===== src/rtl/gonso_sequencer_if.sv =====
// Pattern-memory read port between the gonso sequencer (master) and the shared 64x8 pattern RAM (slave).
interface gonso_sequencer_if;
    logic       cs_n;
    logic [5:0] addr;
    logic [7:0] rdata;

    modport master (output cs_n, output addr, input rdata);
    modport slave  (input cs_n, input addr, output rdata);
endinterface


===== src/rtl/gonso_sequencer.sv =====
// Serial pattern sequencer: fetches bytes from pattern RAM and shifts them out at a prescaled bit rate.
// Optional macro GONSO_SEQ_LSB_FIRST_EN selects LSB-first shifting (default MSB first).
module gonso_sequencer #(
    parameter int PSIZE = 32
) (
    input  logic             clk,
    input  logic             reset,
    input  logic             controller_en,
    input  logic [PSIZE-1:0] prescale,
    input  logic             polarity,
    input  logic [5:0]       w_first,
    input  logic [5:0]       w_last,
    input  logic [3:0]       w_count,
    input  logic             start,
    output logic             progress,
    output logic             done,
    output logic             dout,
    output logic             tick,
    gonso_sequencer_if.master mem
);

    typedef enum logic [1:0] {IDLE, FETCH, WAIT, SHIFT} state_t;

    state_t           state_reg;
    logic             progress_reg;
    logic             done_reg;
    logic             cs_n_reg;
    logic [5:0]       addr_reg;
    logic             tick_reg;
    logic             dout_reg;
    logic             rd_valid_reg;
    logic [7:0]       byte_buf_reg;
    logic [7:0]       shreg_reg;
    logic [2:0]       bit_cnt_reg;
    logic [PSIZE-1:0] cnt_reg;
    logic [PSIZE-1:0] pre_reg;
    logic             pol_reg;
    logic [5:0]       first_reg;
    logic [5:0]       last_reg;
    logic [3:0]       count_reg;
    logic [5:0]       word_reg;
    logic [3:0]       pass_reg;
    logic             last_byte_reg;

`ifdef GONSO_SEQ_LSB_FIRST_EN
    function automatic logic head_bit(input logic [7:0] b);
        return b[0];
    endfunction
    function automatic logic [7:0] advance(input logic [7:0] b);
        return {1'b0, b[7:1]};
    endfunction
`else
    function automatic logic head_bit(input logic [7:0] b);
        return b[7];
    endfunction
    function automatic logic [7:0] advance(input logic [7:0] b);
        return {b[6:0], 1'b0};
    endfunction
`endif

    // word_reg/pass_reg name the byte most recently requested from memory
    logic       is_final;
    logic [5:0] next_word;
    logic [3:0] next_pass;
    logic       load_byte;

    assign is_final  = (word_reg == last_reg) && (pass_reg == count_reg);
    assign next_word = (word_reg == last_reg) ? first_reg : word_reg + 6'd1;
    assign next_pass = (word_reg == last_reg) ? pass_reg + 4'd1 : pass_reg;
    assign load_byte = controller_en &&
                       ((state_reg == WAIT) ||
                        (state_reg == SHIFT && tick_reg && bit_cnt_reg == 3'd7 && !last_byte_reg));

    always_ff @(posedge clk) begin
        if (reset) begin
            state_reg     <= IDLE;
            progress_reg  <= 1'b0;
            done_reg      <= 1'b0;
            cs_n_reg      <= 1'b1;
            addr_reg      <= 6'd0;
            tick_reg      <= 1'b0;
            dout_reg      <= 1'b0;
            rd_valid_reg  <= 1'b0;
            byte_buf_reg  <= 8'd0;
            shreg_reg     <= 8'd0;
            bit_cnt_reg   <= 3'd0;
            cnt_reg       <= '0;
            pre_reg       <= '0;
            pol_reg       <= 1'b0;
            first_reg     <= 6'd0;
            last_reg      <= 6'd0;
            count_reg     <= 4'd0;
            word_reg      <= 6'd0;
            pass_reg      <= 4'd0;
            last_byte_reg <= 1'b0;
        end else begin
            done_reg     <= 1'b0;
            cs_n_reg     <= 1'b1;
            tick_reg     <= 1'b0;
            rd_valid_reg <= ~cs_n_reg;
            if (rd_valid_reg)
                byte_buf_reg <= mem.rdata;

            if (state_reg != IDLE && !controller_en) begin
                state_reg    <= IDLE;
                progress_reg <= 1'b0;
                dout_reg     <= polarity;
            end else begin
                case (state_reg)
                    IDLE: begin
                        dout_reg <= polarity;
                        if (start && controller_en) begin
                            pre_reg      <= prescale;
                            pol_reg      <= polarity;
                            first_reg    <= w_first;
                            last_reg     <= w_last;
                            count_reg    <= w_count;
                            word_reg     <= w_first;
                            pass_reg     <= 4'd0;
                            addr_reg     <= w_first;
                            cs_n_reg     <= 1'b0;
                            progress_reg <= 1'b1;
                            state_reg    <= FETCH;
                        end
                    end
                    FETCH: state_reg <= WAIT;
                    WAIT: begin
                        shreg_reg   <= mem.rdata;
                        dout_reg    <= head_bit(mem.rdata) ^ pol_reg;
                        cnt_reg     <= '0;
                        bit_cnt_reg <= 3'd0;
                        tick_reg    <= (pre_reg == '0);
                        state_reg   <= SHIFT;
                    end
                    SHIFT: begin
                        if (tick_reg) begin
                            cnt_reg <= '0;
                            if (bit_cnt_reg == 3'd7) begin
                                if (last_byte_reg) begin
                                    state_reg    <= IDLE;
                                    progress_reg <= 1'b0;
                                    done_reg     <= 1'b1;
                                    dout_reg     <= polarity;
                                end else begin
                                    // next byte was prefetched into the buffer; no gap between bytes
                                    shreg_reg   <= byte_buf_reg;
                                    dout_reg    <= head_bit(byte_buf_reg) ^ pol_reg;
                                    bit_cnt_reg <= 3'd0;
                                    tick_reg    <= (pre_reg == '0);
                                end
                            end else begin
                                shreg_reg   <= advance(shreg_reg);
                                dout_reg    <= head_bit(advance(shreg_reg)) ^ pol_reg;
                                bit_cnt_reg <= bit_cnt_reg + 3'd1;
                                tick_reg    <= (pre_reg == '0);
                            end
                        end else begin
                            cnt_reg  <= cnt_reg + PSIZE'(1);
                            tick_reg <= ((cnt_reg + PSIZE'(1)) == pre_reg);
                        end
                    end
                    default: state_reg <= IDLE;
                endcase
            end

            // first cycle of every byte: request the following byte, if any
            if (load_byte) begin
                last_byte_reg <= is_final;
                if (!is_final) begin
                    word_reg <= next_word;
                    pass_reg <= next_pass;
                    addr_reg <= next_word;
                    cs_n_reg <= 1'b0;
                end
            end
        end
    end

    assign progress = progress_reg;
    assign done     = done_reg;
    assign dout     = dout_reg;
    assign tick     = tick_reg;
    assign mem.cs_n = cs_n_reg;
    assign mem.addr = addr_reg;

endmodule


===== src/flat_wrapper.sv =====
// flat-port wrapper written by rule: the top's interface ports become plain ports
module gonso_sequencer_flat 
#(
    parameter int PSIZE = 32
)
  (clk, reset, controller_en, prescale, polarity, w_first, w_last, w_count, start, progress, done, dout, tick, mem_cs_n, mem_addr, mem_rdata);
  gonso_sequencer_if mem_i ();
  input  logic clk;
  input  logic reset;
  input  logic controller_en;
  input  logic [PSIZE-1:0] prescale;
  input  logic polarity;
  input  logic [5:0] w_first;
  input  logic [5:0] w_last;
  input  logic [3:0] w_count;
  input  logic start;
  output logic progress;
  output logic done;
  output logic dout;
  output logic tick;
  output wire logic [$bits(mem_i.cs_n)-1:0] mem_cs_n;
  output wire logic [$bits(mem_i.addr)-1:0] mem_addr;
  input wire logic [$bits(mem_i.rdata)-1:0] mem_rdata;
  assign mem_cs_n = mem_i.cs_n;
  assign mem_addr = mem_i.addr;
  assign mem_i.rdata = mem_rdata;
  gonso_sequencer #(.PSIZE(PSIZE)) u_core (.clk(clk), .reset(reset), .controller_en(controller_en), .prescale(prescale), .polarity(polarity), .w_first(w_first), .w_last(w_last), .w_count(w_count), .start(start), .progress(progress), .done(done), .dout(dout), .tick(tick), .mem(mem_i));
endmodule

===== config.mk =====
export PLATFORM = ihp-sg13g2
export DESIGN_NAME = gonso_sequencer_flat
export DESIGN_NICKNAME = d
export VERILOG_FILES = /design/src/rtl/gonso_sequencer_if.sv /design/src/rtl/gonso_sequencer.sv /design/src/flat_wrapper.sv
export SDC_FILE = /design/constraint.sdc
export NUM_CORES = 1
export LEC_CHECK = 0
export ABC_AREA = 1
export BUFFER_PORTS_ARGS = -buffer_cell sg13g2_buf_4
export CAP_MARGIN = 5
export CORE_ASPECT_RATIO = 1.2
export CORE_UTILIZATION = 59
export CTS_CLUSTER_SIZE = 4
export DETAILED_ROUTE_END_ITERATION = 16
export PLACE_DENSITY_LB_ADDON = 0.12
export SLEW_MARGIN = 20
export SYNTH_ARGS = -nofsm -noshare
export SYNTH_HDL_FRONTEND = slang
export SYNTH_SLANG_ARGS = --single-unit

===== constraint.sdc =====
create_clock -name clk -period 3.2 [get_ports clk]
set_input_delay 0.64 -clock clk [delete_from_list [all_inputs] [get_ports clk]]
set_output_delay 0.64 -clock clk [all_outputs]
set_load 0.01 [all_outputs]

==> flow_metrics.env, run 1 <==
export IMPL_outcome="complete, but fails checks"
export IMPL_failed_checks="fanout limit"
export IMPL_grt_usage=0.100
export IMPL_slowest_delay_ps=250
export IMPL_cp_arrival_ps=3120
export IMPL_antenna_left=0
export IMPL_hold_class="flop to flop"
export IMPL_worstSetupPathType="flop to flop"
export IMPL_internal_power_mw=3.94
export IMPL_synth_common_cells="143 x inv_1, 128 x nand2_1, 124 x dfrbpq_1"
export IMPL_ios=72
export IMPL_fin_crit_sh=0.899
export IMPL_drt_iter0_drc=311
export IMPL_tritoncts="done"
export IMPL_cpMostUsedCell="nor3_2"
export IMPL_n_tap_cell=0
export IMPL_viasPerCell=5.47
export IMPL_die_area_mm2=0.0321
export IMPL_maxSlewViolCount=0
export IMPL_min_period_ps=2880
export IMPL_power_share_sequential=0.477
export IMPL_die_y_um=193
export IMPL_p_comb_frac=0.099
export IMPL_die_x_um=167
export IMPL_final_nets=1179
export IMPL_cp_cell_sequence="nand2_2, nor3_2, nand4_1, nor3_2, nand4_1, nor3_2, nand3_1, nor2_2, nand3_1, nor2_2, nand3_1, nor3_2, xnor2_1, xnor2_1, nand2_1, nor3_2, nand3_1, a21oi_2"
export IMPL_num_antenna_cells=0
export IMPL_cp_required_ps=3440
export IMPL_seq_area_frac_synth=0.496
export IMPL_finalWirelength_um=22800
export IMPL_antenna_found_initial=0
export IMPL_dp_hpwl_um=17200
export IMPL_drc=0
export IMPL_core_rowCount=41
export IMPL_vias=6131
export IMPL_post_place_ws_ps=351
export IMPL_critPathBufInv=0
export IMPL_cap_violations=0
export IMPL_grtUsagemetal3=0.131
export IMPL_synth_cell_types=27
export IMPL_cts_resized=0
export IMPL_synth_top_flop_cell="dfrbpq_1"
export IMPL_grt_ovfl_total=0
export IMPL_grt_pass1_wl_um=37400
export IMPL_worstSetupStartpointType="flop"
export IMPL_clockBufferDepth=3
export IMPL_drv_fanout=1
export IMPL_wl_metal3_um=8430
export IMPL_wl_per_cell_um=20.4
export IMPL_cp_top_family="simple AND/OR/NAND/NOR gates"
export IMPL_synth_top_cell_area_share=0.496
export IMPL_synth_area_per_cell_um2=14.3
export IMPL_setup_tns_final_ps=0
export IMPL_path_clk_slew_ps=20
export IMPL_yosysMostFrequentCell="inv_1"
export IMPL_synthToLayoutAreaGrowth_pct=29.0
export IMPL_hold_viol=0
export IMPL_setup_ws_ps=322
export IMPL_powerDensity_mw_per_mm2=308
export IMPL_ys_seq_elements=124
export IMPL_synth_area_leader_cell="dfrbpq_1"
export IMPL_skew_ps=4.59
export IMPL_maxSlewHeadroom=0.891
export IMPL_grt_pass1_vias=6166
export IMPL_switching_share=0.190
export IMPL_gr_usage_metal4=0.00931
export IMPL_use_metal2=0.284
export IMPL_max_freq_mhz=347
export IMPL_p_leak_nw=384
export IMPL_busiest_layer="Metal2"
export IMPL_clock_sinks=124
export IMPL_p_switching_mw=0.926
export IMPL_dr_wl_metal4_um=1170
export IMPL_numCtsBuffers=49
export IMPL_clk_latency_ps=360
export IMPL_core_area_mm2=0.0203
export IMPL_power_share_clock=0.425
export IMPL_gp_congestion=0.493
export IMPL_root_buffer="buf_8"
export IMPL_yosys_top_cells_area="dfrbpq_1 50%, nand2_1 7.6%, a21oi_1 6.4%, o21ai_1 6.4%, inv_1 6.3%"
export IMPL_rsz0062_at_grt="no"
export IMPL_worstSetupEndpointType="flop"
export IMPL_start_util=0.604
export IMPL_io_buffer_count=71
export IMPL_yosysWarnings=1
export IMPL_worst_pin_slew_ps=274
export IMPL_critical_path_peak_fanout=5
export IMPL_netlist_instances=858
export IMPL_slowest_stage="nand4_1"
export IMPL_syn_cell_area_mm2=0.0123
export IMPL_metal2Wirelength_um=13200
export IMPL_htreeDepth=5
export IMPL_grt_max_degree=17
export IMPL_ir_drop_uv=7840
export IMPL_final_layout_size_suffix_gt1_frac=0.124
export IMPL_finalSetupViolCount=0
export IMPL_first_pass_iters=5
==> power by group through the flow <==
stage | clock network [mW] | registers [mW] | logic (mW)
after floorplan | 0 | 2.32 | 0.311
after global placement | 0 | 2.33 | 0.469
after detailed placement | 0 | 2.34 | 0.475
after CTS | 2.08 | 2.32 | 0.480
after global routing | 2.16 | 2.33 | 0.546
final | 2.07 | 2.32 | 0.481
==> routing by layer <==
layer	vias to the layer above	part of all wire
Metal1	3311	-
Metal2	2651	0.58
Metal3	169	0.37
Metal4	0	0.051
Metal5	-	0
==> area by class of cell <==
class | instances | area, um2
clock buffer | 49 | 1500
clock inverter | 4 | 21.8
fill | 892 | 4500
inverter | 143 | 778
multi-input combinational | 553 | 5120
sequential | 124 | 6070
tie | 124 | 900
timing repair buffer | 123 | 1410
==> repair_timing <==
action | 4_1_cts | 5_1_grt
setup buffers | 0 | 1
hold buffers | 0 | 0
setup endpoints to repair | 0 | 1
==> worst register-to-register path: stages (launching register included) <==
cell and delay (ps):
dfrbpq_1 220, nand2_2 110, nor3_2 130, nand4_1 200, nor3_2 150, nand4_1 250, nor3_2 100, nand3_1 180
nor2_2 70, nand3_1 110, nor2_2 90, nand3_1 230, nor3_2 210, xnor2_1 190, xnor2_1 130, nand2_1 80
nor3_2 120, nand3_1 110, a21oi_2 70
==> cells by family after synthesis <==
| logic type | Yosys count | synth area share |
|---|---|---|
| AOI/OAI and AO/OA | 213 | 0.166 |
| xor gates and xnor gates | 42 | 0.0497 |
| buffers and inverters | 180 | 0.0860 |
| DFF | 124 | 0.496 |
| other | 1 | 0.000592 |
| and+or+nand+nor | 298 | 0.202 |
==> metrics by stage <==
step	cells	util	area, um2	power [mW]	hold slack, ps
finish	1120	0.779	15800	4.87	254
global route	1120	0.779	15800	5.03	267
CTS	1119	0.778	15800	4.88	262
detailed placement	1066	0.703	14300	2.81	252
global placement	1066	0.703	14300	2.80	254
floorplan	981	-	13200	2.64	264
==> final timing paths <==
| check | start | endpoint | slack (ps) | cells after the start |
|---|---|---|---|---|
| worst min-delay path | u_core.mem.cs_n | u_core.rd_valid_reg | 250 | 1 |
| worst max-delay path | u_core.cnt_reg[1] | u_core.tick | 320 | 18 |
| worst min register to register | u_core.mem.cs_n | u_core.rd_valid_reg | 250 | 1 |
| worst max register to register | u_core.cnt_reg[1] | u_core.tick | 320 | 18 |
==> cell usage in the layout (no fill, tap or decap) <==
| cell | n |
|---|---|
| nand2b_2 | 1 |
| inv_1 | 147 |
| buf_4 | 71 |
| nand2_2 | 4 |
| dfrbpq_1 | 124 |
| and3_1 | 3 |
| nor3_2 | 7 |
| nand2b_1 | 6 |
| o21ai_1 | 87 |
| buf_8 | 33 |
| nor2_1 | 63 |
| buf_16 | 16 |
| a22oi_1 | 28 |
| nor2_2 | 6 |
| nor3_1 | 14 |
| a21oi_2 | 1 |
| xnor2_1 | 33 |
| nand2_1 | 128 |
| a21o_1 | 2 |
| nand4_1 | 14 |
| nor4_1 | 4 |
| buf_1 | 52 |
| tiehi | 124 |
| a21oi_1 | 87 |
| xor2_1 | 9 |
| nor2b_1 | 10 |
| and2_1 | 1 |
| nand3_1 | 37 |
| a221oi_1 | 8 |
(Power assumes the default switching activity.)
==> inputs of run 2 (changes only) <==
ABC_AREA = default   (was 1)
CORE_UTILIZATION = 60   (was 59)
SETUP_SLACK_MARGIN = 0.05   (was default)
==> run 2 against run 1 <==
  * Die area increased by 6.2%
  * Sequential share of layout area decreased by 1.7 points
  * Sequential power decreased by 5%
  * Area after synthesis increased by 9.5%
  * Critical path depth decreased by 10
  * Non-clock buffer count increased by 12
  * Routed wire length increased by 13%
  * Critical endpoint unchanged
  * Largest cell class is now multi-input combinational cells
  * The flow still finishes with violations (fanout limit)
==> flow_metrics.env, run 2 <==
export IMPL_hold_viol=0
export IMPL_post_dp_cell_area_mm2=0.0150
export IMPL_grt_usage=0.104
export IMPL_yosys_top_cells_area="dfrbpq_1 45%, a21oi_1 8.6%, nand2_1 8.4%, nor2_1 4.1%, buf_1 3.6%"
export IMPL_clockBufferDepth=3
export IMPL_htreeDepth=5
export IMPL_setup_ws_ps=854
export IMPL_antenna_left=0
export IMPL_critical_path_peak_fanout=8
export IMPL_finalWirelength_um=25700
export IMPL_post_place_ws_ps=934
export IMPL_clock_sinks=124
export IMPL_grt_pass1_vias=6646
export IMPL_cts_hold_buffers=0
export IMPL_setup_tns_final_ps=0
export IMPL_yosysWarnings=1
export IMPL_max_freq_mhz=426
export IMPL_final_nets=1188
export IMPL_synth_area_per_cell_um2=14.8
export IMPL_wl_per_cell_um=22.8
export IMPL_final_common_cell="nand2_1"
export IMPL_yosysMostFrequentCell="nand2_1"
export IMPL_synth_common_cells="156 x nand2_1, 127 x a21oi_1, 124 x dfrbpq_1"
export IMPL_hold_class="flop to flop"
export IMPL_num_antenna_cells=0
export IMPL_numCtsBuffers=49
export IMPL_start_util=0.623
export IMPL_cp_top_family="simple AND/OR/NAND/NOR gates"
export IMPL_dp_hpwl_um=19200
export IMPL_antenna_found_initial=0
export IMPL_critPathBufInv=0
export IMPL_drc=0
export IMPL_grt_max_degree=17
export IMPL_cp_arrival_ps=2580
export IMPL_cp_cell_sequence="nand4_1, nor4_1, nand4_1, nor3_2, mux2_1, or4_1, or4_1, o21ai_1"
export IMPL_worstSetupEndpointType="flop"
export IMPL_worstSetupStartpointType="flop"
export IMPL_outcome="complete, but fails checks"
export IMPL_rsz0062_at_grt="no"
export IMPL_p_leak_nw=417
export IMPL_grt_pass1_wl_um=41500
export IMPL_cp_required_ps=3430
export IMPL_maxSlewViolCount=0
export IMPL_die_x_um=172
export IMPL_min_period_ps=2350
export IMPL_grt_ovfl_total=0
export IMPL_synth_top_flop_cell="dfrbpq_1"
export IMPL_seq_area_frac_synth=0.452
export IMPL_synthToLayoutAreaGrowth_pct=23.2
export IMPL_clk_latency_ps=370
export IMPL_gp_congestion=0.514
export IMPL_worstSetupPathType="flop to flop"
export IMPL_finalSetupViolCount=0
export IMPL_viasPerCell=5.98
export IMPL_maxSlewHeadroom=0.812
export IMPL_n_tap_cell=0
export IMPL_design_area_mm2=0.0165
export IMPL_slowest_delay_ps=430
export IMPL_cts_setup_buffers=0
export IMPL_tritoncts="done"
export IMPL_ios=72
export IMPL_root_buffer="buf_8"
export IMPL_die_y_um=199
export IMPL_multi_input_area_mm2=0.00646
export IMPL_synth_area_leader_cell="dfrbpq_1"
export IMPL_cap_violations=0
export IMPL_drt_iter0_drc=404
export IMPL_worst_pin_slew_ps=472
export IMPL_seqCellArea_mm2=0.00607
export IMPL_die_area_mm2=0.0341
export IMPL_ir_drop_uv=4580
export IMPL_postLayoutCoreUtil=0.767
export IMPL_synth_top_cell_area_share=0.452
export IMPL_skew_ps=5.31
export IMPL_ys_seq_elements=124
export IMPL_r2r_setup_slack_ps=850
export IMPL_n_fill_cell=952
export IMPL_failed_checks="fanout limit"
export IMPL_cts_resized=0
export IMPL_mostFrequentLayoutCells="156 x nand2_1, 127 x a21oi_1, 124 x dfrbpq_1, 124 x tiehi, 75 x nor2_1"
export IMPL_slowest_stage="nand4_1"
export IMPL_netlist_instances=906
export IMPL_fin_crit_sh=0.733
export IMPL_first_pass_iters=5
export IMPL_syn_cell_area_mm2=0.0134
export IMPL_core_area_mm2=0.0216
export IMPL_io_buffer_count=71
export IMPL_drv_fanout=1
export IMPL_final_layout_size_suffix_gt1_frac=0.114
export IMPL_synth_cell_types=34
export IMPL_core_rowCount=42
export IMPL_path_clk_slew_ps=20
export IMPL_vias=6753
export IMPL_powerDensity_mw_per_mm2=273
[run 2: changes by cell type in the layout (fill, tap and decap cells not counted), sizes merged, moves of 13 or more]
cell    change
inv       -127
o21ai      -45
a21oi      +40
nand2      +26
nor4       +18
nand3      -16
mux2       +14
nor3       +14
a22oi      -13
nand3b     +13
nand4      +13
[run 2: path summary, 6_finish.rpt]
| check | start | endpoint | cells after the start |
|---|---|---|---|
| max | u_core.cnt_reg[2] | u_core.tick | 8 |
| min | u_core.mem.cs_n | u_core.rd_valid_reg | 1 |
| max reg2reg | u_core.cnt_reg[2] | u_core.tick | 8 |
| min reg2reg | u_core.mem.cs_n | u_core.rd_valid_reg | 1 |
[run 2: final cells by class]
type / instances / area share
clock buffer: 49 / 0.0909
inverter: 16 / 0.00526
tie: 124 / 0.0544
clock inverter: 4 / 0.00132
sequential: 124 / 0.367
timing repair buffer: 135 / 0.0904
multi-input combinational: 677 / 0.390
[run 2: logic make-up (layout without fill, tap and decap cells)]
kind of cell | Yosys count | count (layout) | synth area share
and+or+nand+nor | 414 | 414 | 0.267
AOI/OAI and AO/OA | 199 | 199 | 0.141
DFF | 124 | 124 | 0.452
buffers and inverters | 104 | 204 | 0.0661
xor gates and xnor gates | 50 | 50 | 0.0540
muxes | 14 | 14 | 0.0189
other | 1 | 124 | 0.000540
[run 2: worst register-to-register path, stage delays in order (launching register included)]
cell and delay [ps]:
dfrbpq_1 250, nand4_1 430, nor4_1 370, nand4_1 240, nor3_2 220, mux2_1 210, or4_1 200, or4_1 210
o21ai_1 90
[run 2: routing by layer]
layer | routed length [um] | up-vias | global-route usage
Metal5 | 0 | - | 0
Metal2 | 14400 | 3025 | 0.284
Metal1 | - | 3506 | -
Metal4 | 1420 | 0 | 0.00446
Metal3 | 9850 | 222 | 0.143
[run 2: power breakdown]
| part | switching (mW) | internal (mW) | total, mW |
|---|---|---|---|
| Clock | 0.581 | 1.48 | 2.06 |
| Sequential | 0.0309 | 2.16 | 2.20 |
| Combinational | 0.140 | 0.119 | 0.259 |
| Total | 0.751 | 3.77 | 4.52 |
[run 2: stage by stage]
| stage | hold WS (ps) | std cells | power (mW) |
|---|---|---|---|
| 2_1_floorplan | 264 | 1029 | 2.36 |
| 6_report | 267 | 1129 | 4.52 |
| 5_1_grt | 288 | 1129 | 4.64 |
| 3_5_place_dp | 266 | 1076 | 2.47 |
| 3_3_place_gp | 248 | 1076 | 2.46 |
| 4_1_cts | 270 | 1129 | 4.53 |
==> inputs of run 3 (changes only) <==
clock period = 2.29 ns   (was 3.2 ns; I/O delays follow)
==> run 3 against run 2 <==
  * Highest routed layer unchanged
  * Sequential power up 40%
  * Non-clock buffer count increased by 13
  * Flip-flop and latch count stayed put
  * Via count rose by 1.6%
  * Routed wire length grew 3.4%
  * Power is 40% higher
  * Die area stayed put
  * First-iteration DRC count up 1.2%
  * Critical endpoint unchanged
  * The run still ends with fanout limit unresolved
  * Worst hold slack got worse by 19 ps
  * Critical path depth unchanged
  * Core utilization rose by 0.47 points
  * Register-to-register slack lost 580 ps
==> flow_metrics.env, run 3 (same netlist as run 2, synthesis figures left out) <==
export IMPL_cts_hold_buffers=0
export IMPL_grt_max_degree=17
export IMPL_cts_resized=0
export IMPL_rsz0062_at_grt="no"
export IMPL_fin_crit_sh=0.882
export IMPL_final_nets=1201
export IMPL_grt_pass1_vias=6693
export IMPL_cp_required_ps=2530
export IMPL_clockBufferDepth=3
export IMPL_n_tap_cell=0
export IMPL_outcome="complete, but fails checks"
export IMPL_grt_pass1_wl_um=43000
export IMPL_numCtsBuffers=49
export IMPL_worst_pin_slew_ps=623
export IMPL_vias=6859
export IMPL_fin_hold_ws_ps=248
export IMPL_post_dp_cell_area_mm2=0.0151
export IMPL_path_clk_slew_ps=30
export IMPL_finalWirelength_um=26600
export IMPL_start_util=0.623
export IMPL_dp_hpwl_um=19700
export IMPL_final_layout_size_suffix_gt1_frac=0.114
export IMPL_worstSetupPathType="flop to flop"
export IMPL_finalSetupViolCount=0
export IMPL_antenna_left=0
export IMPL_first_pass_iters=4
export IMPL_antenna_found_initial=0
export IMPL_num_antenna_cells=0
export IMPL_hold_viol=0
export IMPL_root_buffer="buf_8"
export IMPL_multi_input_area_mm2=0.00646
export IMPL_cts_setup_buffers=0
export IMPL_drc=0
export IMPL_die_y_um=199
export IMPL_drt_iter0_drc=409
export IMPL_hold_class="flop to flop"
export IMPL_dr_wl_metal4_um=1670
export IMPL_top_layer="Metal4"
export IMPL_skew_ps=6.84
export IMPL_setup_tns_final_ps=0
export IMPL_die_area_mm2=0.0341
export IMPL_core_rowCount=42
export IMPL_io_buffer_count=71
export IMPL_grt_ovfl_total=0
export IMPL_seqCellArea_mm2=0.00607
export IMPL_tritoncts="done"
export IMPL_ir_drop_uv=3450
export IMPL_ios=72
export IMPL_worstSetupStartpointType="flop"
export IMPL_powerDensity_mw_per_mm2=381
export IMPL_gp_congestion=0.508
export IMPL_synthToLayoutAreaGrowth_pct=23.9
export IMPL_min_period_ps=2020
export IMPL_drv_fanout=1
export IMPL_viasPerCell=6.01
export IMPL_wl_metal3_um=10000
export IMPL_design_area_mm2=0.0166
export IMPL_htreeDepth=5
export IMPL_metal2Wirelength_um=14900
export IMPL_failed_checks="fanout limit"
export IMPL_die_x_um=172
export IMPL_wl_per_cell_um=23.3
export IMPL_grt_usage=0.109
export IMPL_critical_path_peak_fanout=7
export IMPL_p_leak_nw=405
export IMPL_core_area_mm2=0.0216
export IMPL_cp_arrival_ps=2260
export IMPL_clk_latency_ps=370
export IMPL_cap_violations=0
export IMPL_final_common_cell="nand2_1"
export IMPL_maxSlewHeadroom=0.752
export IMPL_max_freq_mhz=495
export IMPL_worstSetupEndpointType="flop"
export IMPL_clock_sinks=124
export IMPL_maxSlewViolCount=0
export IMPL_n_fill_cell=973
export IMPL_mostFrequentLayoutCells="156 x nand2_1, 127 x a21oi_1, 124 x dfrbpq_1, 124 x tiehi, 76 x buf_1"
-- run 3: power by group --
group / switching, mW / internal (mW)
sequential: 0.0429 / 3.02
combinational: 0.200 / 0.169
clock: 0.832 / 2.07
total: 1.08 / 5.26
-- run 3: cell type report --
class,instances,area share
clock buffer,49,0.0904
clock inverter,4,0.00131
inverter,16,0.00523
multi-input combinational,677,0.388
sequential,124,0.365
tie,124,0.0541
timing repair buffer,148,0.0959
-- run 3: path summary, 6_finish.rpt --
path	slack, ps	depth (start not counted)	start	endpoint
worst max-delay path	270	8	u_core.cnt_reg[2]	u_core.tick
worst max register to register	270	8	u_core.cnt_reg[2]	u_core.tick
worst min register to register	250	1	u_core.mem.cs_n	u_core.rd_valid_reg
worst min-delay path	250	1	u_core.mem.cs_n	u_core.rd_valid_reg
-- run 3: routing by layer --
metal   GRT usage  vias to the layer above
Metal4    0.00472                        0
Metal5          0                        -
Metal2      0.304                     3053
Metal1          -                     3535
Metal3      0.143                      271
-- run 3: stage by stage --
stage	power [mW]	setup WS, ps	util	std cells
after floorplan	3.30	480	-	1029
after global placement	3.45	355	0.701	1089
after detailed placement	3.45	306	0.701	1089
after CTS	6.36	306	0.772	1142
after global routing	6.52	103	0.772	1142
final	6.34	269	0.772	1142
-- run 3: critical path, cell delays in order (launching register included) --
cell and delay [ps]:
dfrbpq_1 240, nand4_1 200, nor4_1 280, nand4_1 260
nor3_2 200, mux2_1 210, or4_1 210, or4_1 210
o21ai_1 80
